### src/rtl/mem_port_arbiter_pkg.sv
// Shared types for the IF/MEM memory port arbiter: FSM state and transaction owner.
// Owner reset value is OWNER_IF.
package mem_port_arbiter_pkg;

   typedef enum logic [1:0] {
      ARB_IDLE = 2'd0,
      ARB_REQ  = 2'd1,
      ARB_RESP = 2'd2
   } arb_state_t;

   typedef enum logic {
      OWNER_IF = 1'b0,
      OWNER_DM = 1'b1
   } arb_owner_t;

endpackage

### src/rtl/mem_arb_select.sv
// Winner select for the shared memory port: data first, but a waiting fetch is forced through
// after MAX_DATA_STREAK consecutive data wins. Combinational winner; streak updates on accept.
module mem_arb_select
   import mem_port_arbiter_pkg::*;
#(
   parameter int MAX_DATA_STREAK = 4
) (
   input  logic       clock,
   input  logic       reset,
   input  logic       if_req,
   input  logic       dm_req,
   input  logic       accept,
   output arb_owner_t winner
);

   localparam int STREAK_W = $clog2(MAX_DATA_STREAK + 1);
   localparam logic [STREAK_W-1:0] STREAK_MAX = STREAK_W'(MAX_DATA_STREAK);

   logic [STREAK_W-1:0] streak_q;

   always_comb begin
      winner = OWNER_IF;
      if (dm_req && !(if_req && streak_q == STREAK_MAX)) begin
         winner = OWNER_DM;
      end
   end

   // Only data wins that leave a fetch waiting count towards starvation.
   always_ff @(posedge clock) begin
      if (reset) begin
         streak_q <= '0;
      end else if (accept) begin
         if (winner == OWNER_DM && if_req) begin
            if (streak_q != STREAK_MAX) begin
               streak_q <= streak_q + 1'b1;
            end
         end else begin
            streak_q <= '0;
         end
      end
   end

endmodule

### src/rtl/mem_port_arbiter.sv
// Shares one memory req/gnt/rvalid port between fetch and load/store, one transaction at a time.
// Request sampled in N -> gnt at N+1 -> rvalid at N+2; requesters hold req until their gnt.
module mem_port_arbiter
   import mem_port_arbiter_pkg::*;
#(
   parameter int ADDR_W          = 32,
   parameter int DATA_W          = 32,
   parameter int MAX_DATA_STREAK = 4
) (
   input  logic                clock,
   input  logic                reset,
   input  logic                if_req_ip,
   input  logic [ADDR_W-1:0]   if_addr_ip,
   input  logic                if_flush_ip,
   output logic                if_gnt_op,
   output logic                if_rvalid_op,
   output logic [DATA_W-1:0]   if_rdata_op,
   output logic                if_stall_op,
   input  logic                dm_req_ip,
   input  logic                dm_we_ip,
   input  logic [DATA_W/8-1:0] dm_be_ip,
   input  logic [ADDR_W-1:0]   dm_addr_ip,
   input  logic [DATA_W-1:0]   dm_wdata_ip,
   output logic                dm_gnt_op,
   output logic                dm_rvalid_op,
   output logic [DATA_W-1:0]   dm_rdata_op,
   output logic                mem_req_op,
   output logic                mem_we_op,
   output logic [DATA_W/8-1:0] mem_be_op,
   output logic [ADDR_W-1:0]   mem_addr_op,
   output logic [DATA_W-1:0]   mem_wdata_op,
   input  logic                mem_gnt_ip,
   input  logic                mem_rvalid_ip,
   input  logic [DATA_W-1:0]   mem_rdata_ip
);

   localparam int BE_W = DATA_W / 8;

   arb_state_t        state_q, state_d;
   arb_owner_t        owner_q;
   arb_owner_t        winner;
   logic              drop_q;
   logic              accept;
   logic              req_we_q;
   logic [BE_W-1:0]   req_be_q;
   logic [ADDR_W-1:0] req_addr_q;
   logic [DATA_W-1:0] req_wdata_q;

   assign accept = (state_q == ARB_IDLE) && (if_req_ip || dm_req_ip);

   mem_arb_select #(
      .MAX_DATA_STREAK(MAX_DATA_STREAK)
   ) u_select (
      .clock  (clock),
      .reset  (reset),
      .if_req (if_req_ip),
      .dm_req (dm_req_ip),
      .accept (accept),
      .winner (winner)
   );

   always_ff @(posedge clock) begin
      if (reset) begin
         state_q     <= ARB_IDLE;
         owner_q     <= OWNER_IF;
         drop_q      <= 1'b0;
         req_we_q    <= 1'b0;
         req_be_q    <= '0;
         req_addr_q  <= '0;
         req_wdata_q <= '0;
      end else begin
         state_q <= state_d;
         if (accept) begin
            owner_q <= winner;
            if (winner == OWNER_DM) begin
               req_we_q    <= dm_we_ip;
               req_be_q    <= dm_be_ip;
               req_addr_q  <= dm_addr_ip;
               req_wdata_q <= dm_wdata_ip;
            end else begin
               req_we_q    <= 1'b0;
               req_be_q    <= '1;
               req_addr_q  <= if_addr_ip;
               req_wdata_q <= '0;
            end
         end
         // A flushed fetch still finishes on the bus; only its response is hidden.
         if (state_q == ARB_IDLE) begin
            drop_q <= 1'b0;
         end else if (owner_q == OWNER_IF && if_flush_ip) begin
            drop_q <= 1'b1;
         end
      end
   end

   always_comb begin
      state_d      = state_q;
      if_gnt_op    = 1'b0;
      if_rvalid_op = 1'b0;
      if_rdata_op  = '0;
      dm_gnt_op    = 1'b0;
      dm_rvalid_op = 1'b0;
      dm_rdata_op  = '0;
      mem_req_op   = 1'b0;
      mem_we_op    = 1'b0;
      mem_be_op    = '0;
      mem_addr_op  = '0;
      mem_wdata_op = '0;
      if_stall_op  = if_req_ip && !(owner_q == OWNER_IF && state_q != ARB_IDLE);
      case (state_q)
         ARB_IDLE: begin
            if (accept) begin
               state_d = ARB_REQ;
            end
         end
         ARB_REQ: begin
            mem_req_op   = 1'b1;
            mem_we_op    = req_we_q;
            mem_be_op    = req_be_q;
            mem_addr_op  = req_addr_q;
            mem_wdata_op = req_wdata_q;
            if (mem_gnt_ip) begin
               state_d = ARB_RESP;
               if (owner_q == OWNER_DM) begin
                  dm_gnt_op = 1'b1;
               end else begin
                  if_gnt_op = 1'b1;
               end
            end
         end
         ARB_RESP: begin
            if (mem_rvalid_ip) begin
               state_d = ARB_IDLE;
               if (owner_q == OWNER_DM) begin
                  dm_rvalid_op = 1'b1;
                  dm_rdata_op  = mem_rdata_ip;
               end else if (!drop_q && !if_flush_ip) begin
                  if_rvalid_op = 1'b1;
                  if_rdata_op  = mem_rdata_ip;
               end
            end
         end
         default: state_d = ARB_IDLE;
      endcase
      // Outputs stay quiet while reset is held, whatever state is still registered.
      if (reset) begin
         if_gnt_op    = 1'b0;
         if_rvalid_op = 1'b0;
         if_rdata_op  = '0;
         if_stall_op  = 1'b0;
         dm_gnt_op    = 1'b0;
         dm_rvalid_op = 1'b0;
         dm_rdata_op  = '0;
         mem_req_op   = 1'b0;
         mem_we_op    = 1'b0;
         mem_be_op    = '0;
         mem_addr_op  = '0;
         mem_wdata_op = '0;
      end
   end

   a_if_req_held: assert property (@(posedge clock) disable iff (reset)
      (state_q == ARB_REQ && owner_q == OWNER_IF && !mem_gnt_ip) |-> if_req_ip);

   a_dm_req_held: assert property (@(posedge clock) disable iff (reset)
      (state_q == ARB_REQ && owner_q == OWNER_DM && !mem_gnt_ip) |-> dm_req_ip);

endmodule
### config.mk
export PLATFORM = ihp-sg13g2
export DESIGN_NAME = mem_port_arbiter
export DESIGN_NICKNAME = d
export VERILOG_FILES = /design/src/rtl/mem_port_arbiter_pkg.sv /design/src/rtl/mem_arb_select.sv /design/src/rtl/mem_port_arbiter.sv
export SDC_FILE = /design/constraint.sdc
export NUM_CORES = 1
export LEC_CHECK = 0
export ABC_AREA = 1
export BUFFER_PORTS_ARGS = -buffer_cell sg13g2_buf_2
export CORE_MARGIN = 20
export CORE_UTILIZATION = 40
export CTS_CLUSTER_SIZE = 6
export DETAILED_ROUTE_END_ITERATION = 10
export GPL_ROUTABILITY_DRIVEN = 0
export PLACE_DENSITY = 0.75
export SYNTH_ARGS = -nofsm -noshare
export SYNTH_HDL_FRONTEND = slang
export SYNTH_SLANG_ARGS = --single-unit
### constraint.sdc
create_clock -name clock -period 0.9 [get_ports clock]
set_input_delay 0.045 -clock clock [delete_from_list [all_inputs] [get_ports clock]]
set_output_delay 0.045 -clock clock [all_outputs]
set_load 0.05 [all_outputs]
# [Word-level counts from Yosys, hierarchy flattened]
# Index checks and enable logic that the tools add are counted.
# Widths: inputs -> output; s select.
[word_totals] reg_bits=76 input_bits=140 output_inout_bits=139 elab_cells=83
[classes] n_addsub=1 n_eq_ne=8 mux=47 n_bitwise=1 reduce_logical=18
[op_table] op="$mux 32" n=15
[op_table] op="$mux 1" n=23
[op_table] op="$mux 4" n=3
[op_table] op="$logic_and 1x1->1" n=8
[op_table] op="$ne 2x2->1 const B" n=4
[op_table] op="$mux 2" n=3
[op_table] op="$mux 3" n=2
[op_table] op="$pmux 2 s3" n=1
[op_table] op="$logic_not 1->1" n=4
[op_table] op="$add 3x1->3 const B" n=1
[op_table] op="$eq 3x3->1 const B" n=1
[op_table] op="$ne 3x3->1 const B" n=1
[op_table] op="$reduce_and 3->1" n=1
[op_table] op="$eq 2x1->1 const B" n=1
[op_table] op="$eq 2x2->1 const B" n=1
[op_table] op="$logic_not 2->1" n=1
[op_table] op="$reduce_and 2->1" n=1
[op_table] op="$reduce_bool 2->1" n=1
[op_table] op="$reduce_or 2->1" n=1
[op_table] op="$logic_or 1x1->1" n=1
[op_table] op="$not 1->1" n=1

# [Longest topological paths before layout]
# Gate-level depths: netlist (run 1).
[logic_depth] depth_word=8 ltp_mapped=10 mapped_depth_nobuf=8

# [Modules after synthesis]
# From an unflattened synthesis (run 1), not the netlist that was laid out.
[hier_totals] cells_unflattened=833 hier_area_um2=9837.7
[modules_own_cells] mod="mem_port_arbiter" n_inst=1 cells_each=812 area_each_um2=9507.5 seq_area_each_um2=3576.2
[modules_own_cells] mod="mem_arb_select" n_inst=1 cells_each=21 area_each_um2=330.2 seq_area_each_um2=147.0

# [Worst setup path before layout (run 1)]
# No wires, ideal clock.
[synth_timing] path_kind="register -> output" startpoint="register state_q[0]" endpoint="output port if_rdata_op[10]" t_arrival_ps=1323 required_time_ps=855 path_slack_ps=-468 stages_incl_launch_ff=7 path_buffers=1 path_cell_list="dfrbpq_1 -> inv_1 -> nand3_1 -> nor2_1 -> inv_1 -> buf_2 -> nor2_1"
[synth_via] elab_chain_cells=3
[synth_rtl] element="start, declared" line="mem_port_arbiter.sv:39" source="arb_state_t state_q, state_d;"
[synth_rtl] element="start signal, assigned" line="mem_port_arbiter.sv:72" source="state_q <= state_d;"
[synth_rtl] element="$eq 2x2->1" line="mem_port_arbiter.sv:110" source="case (state_q)"
[synth_rtl] element="$mux 32" line="mem_port_arbiter.sv:110"
[synth_rtl] element="$mux 32" line="mem_port_arbiter.sv:146" source="if (reset) begin"
[synth_rtl] element="end, declared" line="mem_port_arbiter.sv:17" source="output logic [DATA_W-1:0] if_rdata_op,"
# No other way between the ends.

# [Worst setup path after layout (run 1)]
[layout_timing] startpoint="register state_q[0]" endpoint="output port if_rdata_op[12]"
# The elaborated chain is that of the path after synthesis.

==> summary.md, run 1 <==
| Metric | Value |
|---|---|
| WP data arrival | `1260 ps` |
| Vias/cell | `5.77` |
| Flop pwr share | `42.0%` |
| Worst path top cell family by delay | `buffers and inverters` |
| Switching power | `2710 uW` |
| Worst rel slew slack | `89.7%` |
| Crit share post-route | `145%` |
| Kind of critical path | `reg -> out` |
| Status | `complete, but fails checks` |
| Switching share of power | `22.7%` |
| Wire per inst | `34.2 microns` |
| Unrepaired setup endpoints after global routing | `true` |
| Post-route setup slack | `-405 ps` |
| Max-fanout violation count | `1` |
| Layout Area Growth over Synthesis | `118%` |
| Design area | `18,700 sq um` |
| Vias in the first global route | `6,676` |
| Setup slack, reg-to-reg | `-300 ps` |
| Die Y | `186 microns` |
| Final Max Tran Viols | `0` |
| N_taps | `0` |
| Row count | `38` |
| Syn avg cell area | `12.6 sq um` |
| Mapped cell area | `8580 sq um` |
| CTS tree | `done` |
| Critical Path Sink | `if_rdata_op[12]` |
| Detailed Place HPWL | `21,200 microns` |
| Worst vdd ir | `10,900 uV` |
| Final Non-Filler Cells | `1,221` |
| DRC errors left | `0` |
| CTS clk-pin slew, worst paths | `30 ps` |
| CTS H-tree lvls | `4` |
| RR Startpoint | `state_q[1]` |
| Die area | `34,800 sq um` |
| Fill count | `491` |
| Clock Skew | `5.91 ps` |
| Logic pwr share | `23.5%` |
| Clk buf depth | `2` |
| CP max-delay cell | `dfrbpq_2` |
| CP Launch Type | `register` |
| Fmax | `0.766 GHz` |
| Cell-internal power | `9230 uW` |
| CP peak stage delay | `200 ps` |
| Iteration-0 DRC Markers | `637` |
| Yosys warning total | `1` |
| Post-synth top area share | `43.4%` |
| Routed via count | `7,051` |
| Post-synthesis sequential area ratio | `43.4%` |
| Global route total overflow | `0` |
| Leakage power | `0.444 uW` |
| DP Area | `13,000 sq um` |
| Worst r2r dst | `req_wdata_q[8]` |
| Num CTS Buffers | `17` |
| Worst Hold Class | `in -> reg` |
| Final hold viol count | `0` |
| Port bufs | `278` |
| Antenna Nets Post-Route | `0` |
| Root buffer cell | `buf_8` |
| Ranking of synthesized cells by area | `dfrbpq_1 43%, nand2_1 12%, nor2b_1 11%` |
| Crit. path cell count | `8` |
| Measured slew at the worst slew-check pin | `259 ps` |
| Final min period | `1310 ps` |
| First-pass GRT wire length | `53,600 microns` |
| Pin count of the biggest net entering global routing | `17` |
| Commonest cells after routing, fill and taps aside | `173 x buf_8, 155 x buf_2, 126 x nand2_1, 107 x nor2_2` |
| DR pass1 iterations | `5` |
| Final #Nets | `1,348` |
| Hold depth | `4` |
| Total of max-cap violations | `0` |
| # setup viols final | `213` |
| CP bufs+invs | `5` |
| Clock group share of total power | `34.5%` |
| Critical Path Source | `state_q[0]` |
| Distinct cells, synth | `21` |
| Routed WL | `41,700 microns` |
| CTS sink cnt | `76` |
| Die width | `186 microns` |
| Core box area | `21,000 sq um` |
| Initial antenna violation count | `0` |
| Dpl cells | `1,094` |
| Failing checks | `max-fanout violations, negative setup slack` |
| Initial Util | `40.9%` |
| #FFs+latches synth | `76` |
| Total GRT Usage | `14.2%` |
| Critical path required time | `850 ps` |
| Crit end category | `output port` |
| Commonest non-fill, non-tap cell in the layout | `buf_8` |
| Top-level I/O count | `279` |
| Dominant cell type by area after synthesis | `dfrbpq_1` |
| Crit-path max FO | `8` |
| Layout cell share with drive strength beyond 1 | `50.1%` |
| Latest clock arrival within the worst-skew pair | `300 ps` |
| Cell Chain, Critical Path | `inv_2 -> nand3_1 -> buf_1 -> nor2_2 -> inv_4 -> buf_8 -> nor2_2 -> buf_8` |
| Power density cells | `638 nW/um^2` |
| Post-Synthesis Cells | `682` |
| Number of diodes | `0` |
| Worst R2R Path Depth | `10` |
per-stage QoR:
stage	power [uW]	setup TNS [ps]	hold slack, ps	utilization (%)	setup slack, ps
after floorplan	6040	-14400	144	-	-151
after global placement	6610	-241	208	62.2	-32.8
after detailed placement	6640	-849	213	62.2	-44.1
after CTS	11400	-39030	0.433	85.8	-266
after global routing	12300	-76630	-16.4	89.3	-462
final	11900	-64550	3.84	89.3	-405
routing by layer:
layer | share of wire, % | up-vias | global-route usage [%] | wire length [microns]
Metal3 | 34 | 525 | 17.8 | 14300
Metal5 | 0.043 | - | 0 | 18
Metal1 | - | 3136 | - | -
Metal4 | 12 | 4 | 1.95 | 4950
Metal2 | 54 | 3386 | 39.9 | 22500
worst min-delay path by stage:
stage                     slack, ps            start              end
after floorplan                 140      dm_be_ip[0]      req_be_q[0]
after global placement          210      dm_be_ip[1]      req_be_q[1]
after detailed placement        210  dm_wdata_ip[24]  req_wdata_q[24]
after CTS                       0.4   if_addr_ip[15]   req_addr_q[15]
after global routing            -20   dm_addr_ip[11]   req_addr_q[11]
final                             4   dm_addr_ip[11]   req_addr_q[11]
synthesized netlist by cell type:
library cell,count
a21oi_1,41
a21oi_2,1
buf_1,21
buf_2,17
buf_4,3
buf_8,6
dfrbpq_1,76
inv_1,79
inv_2,3
nand2_1,139
nand2_2,2
nand2b_1,2
nand3_1,72
nand3b_1,2
nor2_1,105
nor2_2,3
nor2b_1,101
nor3_1,2
o21ai_1,5
tiehi,1
xnor2_1,1
final cells by class:
class	instances	area, sq um	share of cell area, %
tie	76	552	2.95
multi-input combinational	476	4750	25.4
inverter	82	506	2.71
clock inverter	4	21.8	0.116
clock buffer	28	829	4.43
sequential	76	3730	19.9
timing repair buffer	479	8320	44.5
registers in the layout, indices dropped and copies added, names as in the netlist:
register and flops:
req_addr_q 32, req_wdata_q 32, req_be_q 4, u_select.streak_q 3, state_q 2, drop_q 1, owner_q 1, req_we_q 1
power by group through the flow:
| stage | clock network, uW | logic, uW | registers [uW] |
|---|---|---|---|
| floorplan | 0 | 1030 | 5010 |
| global placement | 0 | 1590 | 5020 |
| detailed placement | 0 | 1610 | 5030 |
| CTS | 4090 | 2340 | 4990 |
| global route | 4300 | 2930 | 5020 |
| finish | 4130 | 2800 | 5010 |
worst reg2reg max path, stage delays in order (launching register included):
cell	delay [ps]
dfrbpq_2	200
buf_1	80
buf_1	70
nor2_2	90
nand2_2	110
buf_2	100
nor2_2	60
buf_8	120
buf_16	90
nand3_1	90
nand2_1	50
cell families (layout without fill, tap and decap cells):
logic type	Yosys count	in the layout	share of synthesized area (%)
xor+xnor	1	1	0.169
flops	76	76	43.4
other cells	1	76	0.0846
buf+inv	129	593	11.0
compound gates	47	47	5.03
simple gates	428	428	40.3
timing repair:
action	in CTS	in global routing
hold buffers	67	0
gates resized for setup	383	81
endpoints found under the setup margin	205	214
hold endpoints to repair	59	0
setup buffers	28	17
pin swaps	25	32
gates cloned	0	0
Note: power is estimated with default switching activity, not from simulation.
==> inputs of run 2 (changes only) <==
--- a/config.mk
+++ b/config.mk
@@ -12,7 +12,7 @@
 export CTS_CLUSTER_SIZE = 6
 export DETAILED_ROUTE_END_ITERATION = 10
 export GPL_ROUTABILITY_DRIVEN = 0
-export PLACE_DENSITY = 0.75
+export PLACE_DENSITY_LB_ADDON = 0.08
 export SYNTH_ARGS = -nofsm -noshare
 export SYNTH_HDL_FRONTEND = slang
 export SYNTH_SLANG_ARGS = --single-unit
==> run 2 against run 1 <==
Compared with the run above: the flow still finishes with violations (max-fanout violations, negative setup slack); setup slack gained 59 ps; non-clock buffer count down 3; sequential power about the same; design area decreased by 5.7%; cell count decreased by 0.25%; total power is 6.7% lower; fmax grew 4.8%; sequential share of layout area rose by 1.2 points; count of clock-buffer cells in the layout is the same; critical path depth did not move; clock power decreased by 4%; utilization down 5.1 points; critical path type unchanged; largest power group unchanged; highest routed layer is now Metal4.
==> summary.md, run 2 (synthesis results as in run 1) <==
| Metric | Value |
|---|---|
| Vias/cell | `4.91 (was 5.77)` |
| Initial antenna violation count | `0 (unchanged)` |
| N_taps | `0 (unchanged)` |
| Die width | `186 microns (unchanged)` |
| Power density cells | `632 nW/um^2 (was 638 nW/um^2)` |
| CTS sink cnt | `76 (unchanged)` |
| Clk buf depth | `2 (unchanged)` |
| Final Core Density | `84.2% (was 89.3%)` |
| Total GRT Usage | `11.4% (was 14.2%)` |
| Layout Area Growth over Synthesis | `106% (was 118%)` |
| Fmax | `0.803 GHz (was 0.766 GHz)` |
| Final min period | `1250 ps (was 1310 ps)` |
| Die area | `34,800 sq um (unchanged)` |
| Commonest non-fill, non-tap cell in the layout | `buf_8 (unchanged)` |
| Top cell by count, worst path | `nor2_2` |
| Crit-path max FO | `8 (unchanged)` |
| Port bufs | `278 (unchanged)` |
| WL Metal3 | `11,800 microns (was 14,300 microns)` |
| Worst vdd ir | `15,600 uV (was 10,900 uV)` |
| Global route total overflow | `0 (unchanged)` |
| CP max-delay cell | `dfrbpq_2 (unchanged)` |
| Vias in the first global route | `5,945 (was 6,676)` |
| First-pass GRT wire length | `43,600 microns (was 53,600 microns)` |
| CTS H-tree lvls | `4 (unchanged)` |
| Die Y | `186 microns (unchanged)` |
| Tot Pwr | `11,100 uW (was 11,900 uW)` |
| CTS tree | `done (unchanged)` |
| Hold WS | `11.9 ps (was 3.84 ps)` |
| Measured slew at the worst slew-check pin | `199 ps (was 259 ps)` |
| Critical path required time | `850 ps (about the same)` |
| CP bufs+invs | `5 (unchanged)` |
| Metal4 WL | `1330 microns (was 4950 microns)` |
| Number of diodes | `0 (unchanged)` |
| CP Launch Type | `register (unchanged)` |
| Failing checks | `max-fanout violations, negative setup slack (unchanged)` |
| Root buffer cell | `buf_8 (unchanged)` |
| Total of max-cap violations | `0 (unchanged)` |
| Crit share post-route | `138% (was 145%)` |
| Worst path top cell family by delay | `buffers and inverters (unchanged)` |
| Wire length on Metal2 | `18,500 microns (was 22,500 microns)` |
| Wire per inst | `26.0 microns (was 34.2 microns)` |
| Leakage power | `0.449 uW (was 0.444 uW)` |
| Post-route setup slack | `-346 ps (was -405 ps)` |
| CP peak stage delay | `190 ps (was 200 ps)` |
| Commonest cells after routing, fill and taps aside | `175 x buf_8, 164 x buf_2, 135 x nand2_1, 105 x nor2_2, 78 x inv_1 (was 173 x buf_8, 155 x buf_2, 126 x nand2_1, 107 x nor2_2)` |
| Routed WL | `31,700 microns (was 41,700 microns)` |
| Core box area | `21,000 sq um (unchanged)` |
| Worst Hold Class | `in -> reg (unchanged)` |
| Final #Nets | `1,345 (was 1,348)` |
| Latest clock arrival within the worst-skew pair | `290 ps (was 300 ps)` |
| Row count | `38 (unchanged)` |
| Antenna Nets Post-Route | `0 (unchanged)` |
| Clock Skew | `5.41 ps (was 5.91 ps)` |
| Pin count of the biggest net entering global routing | `17 (unchanged)` |
| Num CTS Buffers | `17 (unchanged)` |
| # setup viols final | `213 (unchanged)` |
| Crit end category | `output port (unchanged)` |
| Initial Util | `40.9% (unchanged)` |
| Top-level I/O count | `279 (unchanged)` |
| Final Max Tran Viols | `0 (unchanged)` |
| Routed via count | `5,979 (was 7,051)` |
| WP data arrival | `1200 ps (was 1260 ps)` |
| Iteration-0 DRC Markers | `362 (was 637)` |
| Unrepaired setup endpoints after global routing | `true (unchanged)` |
| DRC errors left | `0 (unchanged)` |
| Status | `complete, but fails checks (unchanged)` |
| Detailed Place HPWL | `21,400 microns (was 21,200 microns)` |
| Setup slack, reg-to-reg | `-200 ps (was -300 ps)` |
| Max-fanout violation count | `1 (unchanged)` |
| Kind of critical path | `reg -> out (unchanged)` |
| Layout cell share with drive strength beyond 1 | `45.9% (was 50.1%)` |
| Cell Chain, Critical Path | `inv_2 -> nand3_1 -> buf_1 -> nor2_2 -> inv_4 -> buf_4 -> nor2_2 -> buf_8 (was inv_2 -> nand3_1 -> buf_1 -> nor2_2 -> inv_4 -> buf_8 -> nor2_2 -> buf_8)` |
| Fill count | `738 (was 491)` |
| Pre-CTS setup slack | `-50.9 ps (was -44.1 ps)` |
| Highest routed layer | `Metal4 (was Metal5)` |
| DR pass1 iterations | `4 (was 5)` |
| Biggest regs | `req_addr_q (32), req_wdata_q (32), req_be_q (4) (unchanged)` |
| Final hold viol count | `0 (unchanged)` |
| CTS clk-pin slew, worst paths | `30 ps (about the same)` |
| Worst rel slew slack | `92.1% (was 89.7%)` |
## run 2: cell types whose count changed in the layout (fill, tap and decap cells not counted), sizes merged
cell,delta
buf,+13
dlygate4sd3,-16
## run 2: worst register-to-register path: stages, from the launching register on
cell	delay (ps)
dfrbpq_2	190
buf_1	80
nor2_2	60
nand2_2	110
nor2_2	130
buf_8	120
buf_2	80
buf_8	70
nand3_1	80
nand2_1	50
## run 2: where the power goes
part / switching [uW] / total (uW) / internal, uW
registers: 65.9 / 4990 / 4920
logic: 1020 / 2180 / 1160
clock network: 1170 / 3980 / 2810
## run 2: per-layer routing
metal | global-route usage (%) | vias to the layer above
Metal5 | 0 | -
Metal3 | 15.4 | 155
Metal1 | - | 3120
Metal4 | 0.627 | 0
Metal2 | 31.6 | 2704
## run 2: worst paths after layout
kind / start / end / depth (start not counted)
max: state_q[0] / if_rdata_op[15] / 8
min: dm_addr_ip[26] / req_addr_q[26] / 4
max reg2reg: state_q[1] / req_wdata_q[7] / 9
min reg2reg: req_wdata_q[13] / req_wdata_q[13] / 2
## run 2: cell type report
class	count	area (sq um)	area share, %
sequential	76	3730	21.1
clock buffer	28	829	4.70
tie	76	552	3.13
multi-input combinational	476	4520	25.6
clock inverter	4	21.8	0.123
inverter	82	475	2.69
timing repair buffer	476	7520	42.6
## run 2: repair_timing
| action | CTS | global route |
|---|---|---|
| setup buffers | 10 | 25 |
| hold endpoints to repair | 49 | 0 |
| endpoints found under the setup margin | 207 | 212 |
| pin swaps | 14 | 27 |
| gates resized for setup | 303 | 71 |
| hold buffers | 51 | 0 |
## run 2: per-stage QoR
stage,TNS (ps),cells,cell area [sq um]
3_5_place_dp,-2150,1107,13100
4_1_cts,-39910,1200,17000
6_report,-47620,1218,17600
2_1_floorplan,-14400,757,9890
3_3_place_gp,-1080,1106,13100
5_1_grt,-65880,1218,17600
==> inputs of run 3 (changes only) <==
--- a/config.mk
+++ b/config.mk
@@ -15,4 +15,5 @@
 export PLACE_DENSITY_LB_ADDON = 0.08
 export SYNTH_ARGS = -nofsm -noshare
 export SYNTH_HDL_FRONTEND = slang
+export SYNTH_HIERARCHICAL = 1
 export SYNTH_SLANG_ARGS = --single-unit
==> run 3 against run 2 <==
Compared with the run above: the flow still finishes with violations (max-fanout violations, negative setup slack); sequential share of layout area fell by 3.0 points; wire length increased by 28%; flip-flop and latch count unchanged; non-clock buffer count is 5 lower; first-iteration DRC count increased by 37%; total power increased by 7.5%; register-to-register slack got worse by 40 ps; design area grew 16%; critical path type unchanged; critical endpoint is now mem_wdata_op[27]; largest power group unchanged.
==> summary.md, run 3 <==
| Metric | Value |
|---|---|
| Yosys warning total | `4 (was 1)` |
| Final hold viol count | `0 (unchanged)` |
| Initial antenna violation count | `0 (unchanged)` |
| Crit-path max FO | `8 (unchanged)` |
| CP peak stage delay | `220 ps (was 190 ps)` |
| CP max-delay cell | `dfrbpq_2 (unchanged)` |
| Clock Skew | `7.23 ps (was 5.41 ps)` |
| Power density cells | `583 nW/um^2 (was 632 nW/um^2)` |
| Commonest cells after routing, fill and taps aside | `166 x buf_8, 152 x buf_2, 120 x nor2_2, 108 x inv_1, 98 x nand2_1 (was 175 x buf_8, 164 x buf_2, 135 x nand2_1, 105 x nor2_2, 78 x inv_1)` |
| Wire per inst | `30.2 microns (was 26.0 microns)` |
| Wire length on Metal2 | `22,500 microns (was 18,500 microns)` |
| N_taps | `0 (unchanged)` |
| Highest routed layer | `Metal5 (was Metal4)` |
| Crit share post-route | `149% (was 138%)` |
| Post-Synthesis Cells | `833 (was 682)` |
| Core box area | `23,700 sq um (was 21,000 sq um)` |
| Die area | `38,700 sq um (was 34,800 sq um)` |
| Worst Hold Class | `in -> reg (unchanged)` |
| Post-synthesis sequential area ratio | `37.8% (was 43.4%)` |
| Fmax | `0.748 GHz (was 0.803 GHz)` |
| Post-synth top area share | `37.8% (was 43.4%)` |
| Final #Nets | `1,475 (was 1,345)` |
| Crit end category | `output port (unchanged)` |
| #FFs+latches synth | `76 (unchanged)` |
| Die Y | `197 microns (was 186 microns)` |
| CP bufs+invs | `6 (was 5)` |
| Ranking of synthesized cells by area | `dfrbpq_1 38%, nand2_1 13%, nor2b_1 12% (was dfrbpq_1 43%, nand2_1 12%, nor2b_1 11%)` |
| Distinct cells, synth | `24 (was 21)` |
| Row count | `40 (was 38)` |
| Number of diodes | `0 (unchanged)` |
| Max-fanout violation count | `1 (unchanged)` |
| Antenna Nets Post-Route | `0 (unchanged)` |
| Post-route setup TNS | `-58,140 ps (was -47,620 ps)` |
| WP data arrival | `1290 ps (was 1200 ps)` |
| Num CTS Buffers | `17 (unchanged)` |
| CTS tree | `done (unchanged)` |
| Worst path top cell family by delay | `buffers and inverters (unchanged)` |
| Clk buf depth | `2 (unchanged)` |
| Final min period | `1340 ps (was 1250 ps)` |
| Synth top cells by count | `170 x nand2_1, 146 x nor2_1, 131 x nor2b_1 (was 139 x nand2_1, 105 x nor2_1, 101 x nor2b_1)` |
| Cell Chain, Critical Path | `inv_8 -> nor2_2 -> inv_2 -> nor2_2 -> inv_4 -> buf_8 -> buf_8 -> nor2_2 -> buf_8 (was inv_2 -> nand3_1 -> buf_1 -> nor2_2 -> inv_4 -> buf_4 -> nor2_2 -> buf_8)` |
| Iteration-0 DRC Markers | `495 (was 362)` |
| Failing checks | `max-fanout violations, negative setup slack (unchanged)` |
| Critical path required time | `850 ps (about the same)` |
| Final Core Density | `86.9% (was 84.2%)` |
| Routed WL | `40,700 microns (was 31,700 microns)` |
| Measured slew at the worst slew-check pin | `218 ps (was 199 ps)` |
| CTS H-tree lvls | `4 (unchanged)` |
| Post-route setup slack | `-438 ps (was -346 ps)` |
| Leakage power | `0.499 uW (was 0.449 uW)` |
| Top-level I/O count | `279 (unchanged)` |
| DR pass1 iterations | `5 (was 4)` |
| Detailed Place HPWL | `22,800 microns (was 21,400 microns)` |
| Layout Area Growth over Synthesis | `109% (was 106%)` |
| CP Launch Type | `register (unchanged)` |
| Root buffer cell | `buf_8 (unchanged)` |
| Pin count of the biggest net entering global routing | `17 (unchanged)` |
| Die width | `197 microns (was 186 microns)` |
| Worst rel slew slack | `91.3% (was 92.1%)` |
| Dominant cell type by area after synthesis | `dfrbpq_1 (unchanged)` |
| Routed via count | `7,243 (was 5,979)` |
| Layout cell share with drive strength beyond 1 | `55.0% (was 45.9%)` |
| Port bufs | `278 (unchanged)` |
| Vias/cell | `5.37 (was 4.91)` |
| CTS sink cnt | `76 (unchanged)` |
| Biggest regs | `req_addr_q (32), req_wdata_q (32), req_be_q (4) (unchanged)` |
| Vias in the first global route | `7,030 (was 5,945)` |
| Total GRT Usage | `12.5% (was 11.4%)` |
| Tot Pwr | `12,000 uW (was 11,100 uW)` |
| Most common cell in the netlist | `nand2_1 (unchanged)` |
| Mapped cell area | `9840 sq um (was 8580 sq um)` |
| Status | `complete, but fails checks (unchanged)` |
| Final Max Tran Viols | `0 (unchanged)` |
| Kind of critical path | `reg -> out (unchanged)` |
| Unrepaired setup endpoints after global routing | `true (unchanged)` |
| Syn avg cell area | `11.8 sq um (was 12.6 sq um)` |
| Initial Util | `41.6% (was 40.9%)` |
| Metal4 WL | `2930 microns (was 1330 microns)` |
| First-pass GRT wire length | `54,300 microns (was 43,600 microns)` |
| # setup viols final | `211 (was 213)` |
| Global route total overflow | `0 (unchanged)` |
| Total of max-cap violations | `0 (unchanged)` |
| Worst vdd ir | `108,000 uV (was 15,600 uV)` |
| WL Metal3 | `15,300 microns (was 11,800 microns)` |
| DRC errors left | `0 (unchanged)` |
| Latest clock arrival within the worst-skew pair | `300 ps (was 290 ps)` |
| Commonest non-fill, non-tap cell in the layout | `buf_8 (unchanged)` |
| CTS clk-pin slew, worst paths | `30 ps (about the same)` |
| Main flop type after synthesis | `dfrbpq_1 (unchanged)` |
==> run 3: worst paths after layout <==
| path | from | to | slack [ps] | cells after the start |
|---|---|---|---|---|
| setup reg to reg | u_select/streak_q[2] | req_addr_q[27] | -240 | 11 |
| setup / recovery | state_q[0] | mem_wdata_op[27] | -440 | 9 |
| hold / removal | dm_req_ip | u_select/streak_q[2] | 60 | 5 |
| hold reg to reg | req_addr_q[3] | req_addr_q[3] | 360 | 4 |
==> run 3: report_power, final <==
part           switching [uW]  total, uW  internal (uW)
Clock                    1230       4040           2810
Combinational            1430       2960           1530
Sequential               54.5       4980           4930
Total                    2720      12000           9260
==> run 3: tightest hold or removal path, stage by stage <==
cell and delay, ps:
buf_2 70, nand3_1 40, nand2_1 70, nand2_2 70, nor2b_2 30
==> run 3: layer usage <==
metal   vias to the layer above  global-route usage, %
Metal5                        -                      0
Metal4                        4                  0.732
Metal3                      358                   17.6
Metal1                     3495                      -
Metal2                     3386                   33.6
==> run 3: kinds of logic (layout without fill, tap and decap cells) <==
| family | Yosys count | count (layout) | share of synthesized area [%] |
|---|---|---|---|
| and+or+nand+nor | 540 | 540 | 44.4 |
| buffers and inverters | 174 | 615 | 13.7 |
| DFF | 76 | 76 | 37.8 |
| AOI/OAI and AO/OA | 39 | 39 | 3.60 |
| other | 2 | 76 | 0.148 |
| xor gates and xnor gates | 2 | 2 | 0.295 |
==> run 3: through the flow <==
| stage | setup WS, ps | area, sq um | hold WS, ps | instances |
|---|---|---|---|---|
| after floorplan | -173 | 11300 | 163 | 907 |
| after global placement | -126 | 14300 | 231 | 1243 |
| after detailed placement | -160 | 14300 | 231 | 1243 |
| after CTS | -320 | 19600 | 38.4 | 1335 |
| after global routing | -522 | 20600 | 49.7 | 1348 |
| final | -438 | 20600 | 62.2 | 1348 |
==> run 3: final cells by class <==
type / instances / area (sq um)
timing repair buffer: 471 / 8600
multi-input combinational: 581 / 6160
sequential: 76 / 3730
fill: 714 / 3100
clock buffer: 28 / 829
inverter: 112 / 657
tie: 76 / 552
clock inverter: 4 / 21.8
==> run 3: repair_timing <==
| item | 4_1_cts | 5_1_grt |
|---|---|---|
| gates resized for setup | 490 | 115 |
| endpoints found under the setup margin | 211 | 213 |
| hold endpoints to repair | 40 | 0 |
| pin swaps | 95 | 60 |
| setup buffers | 21 | 20 |
| hold buffers | 41 | 0 |
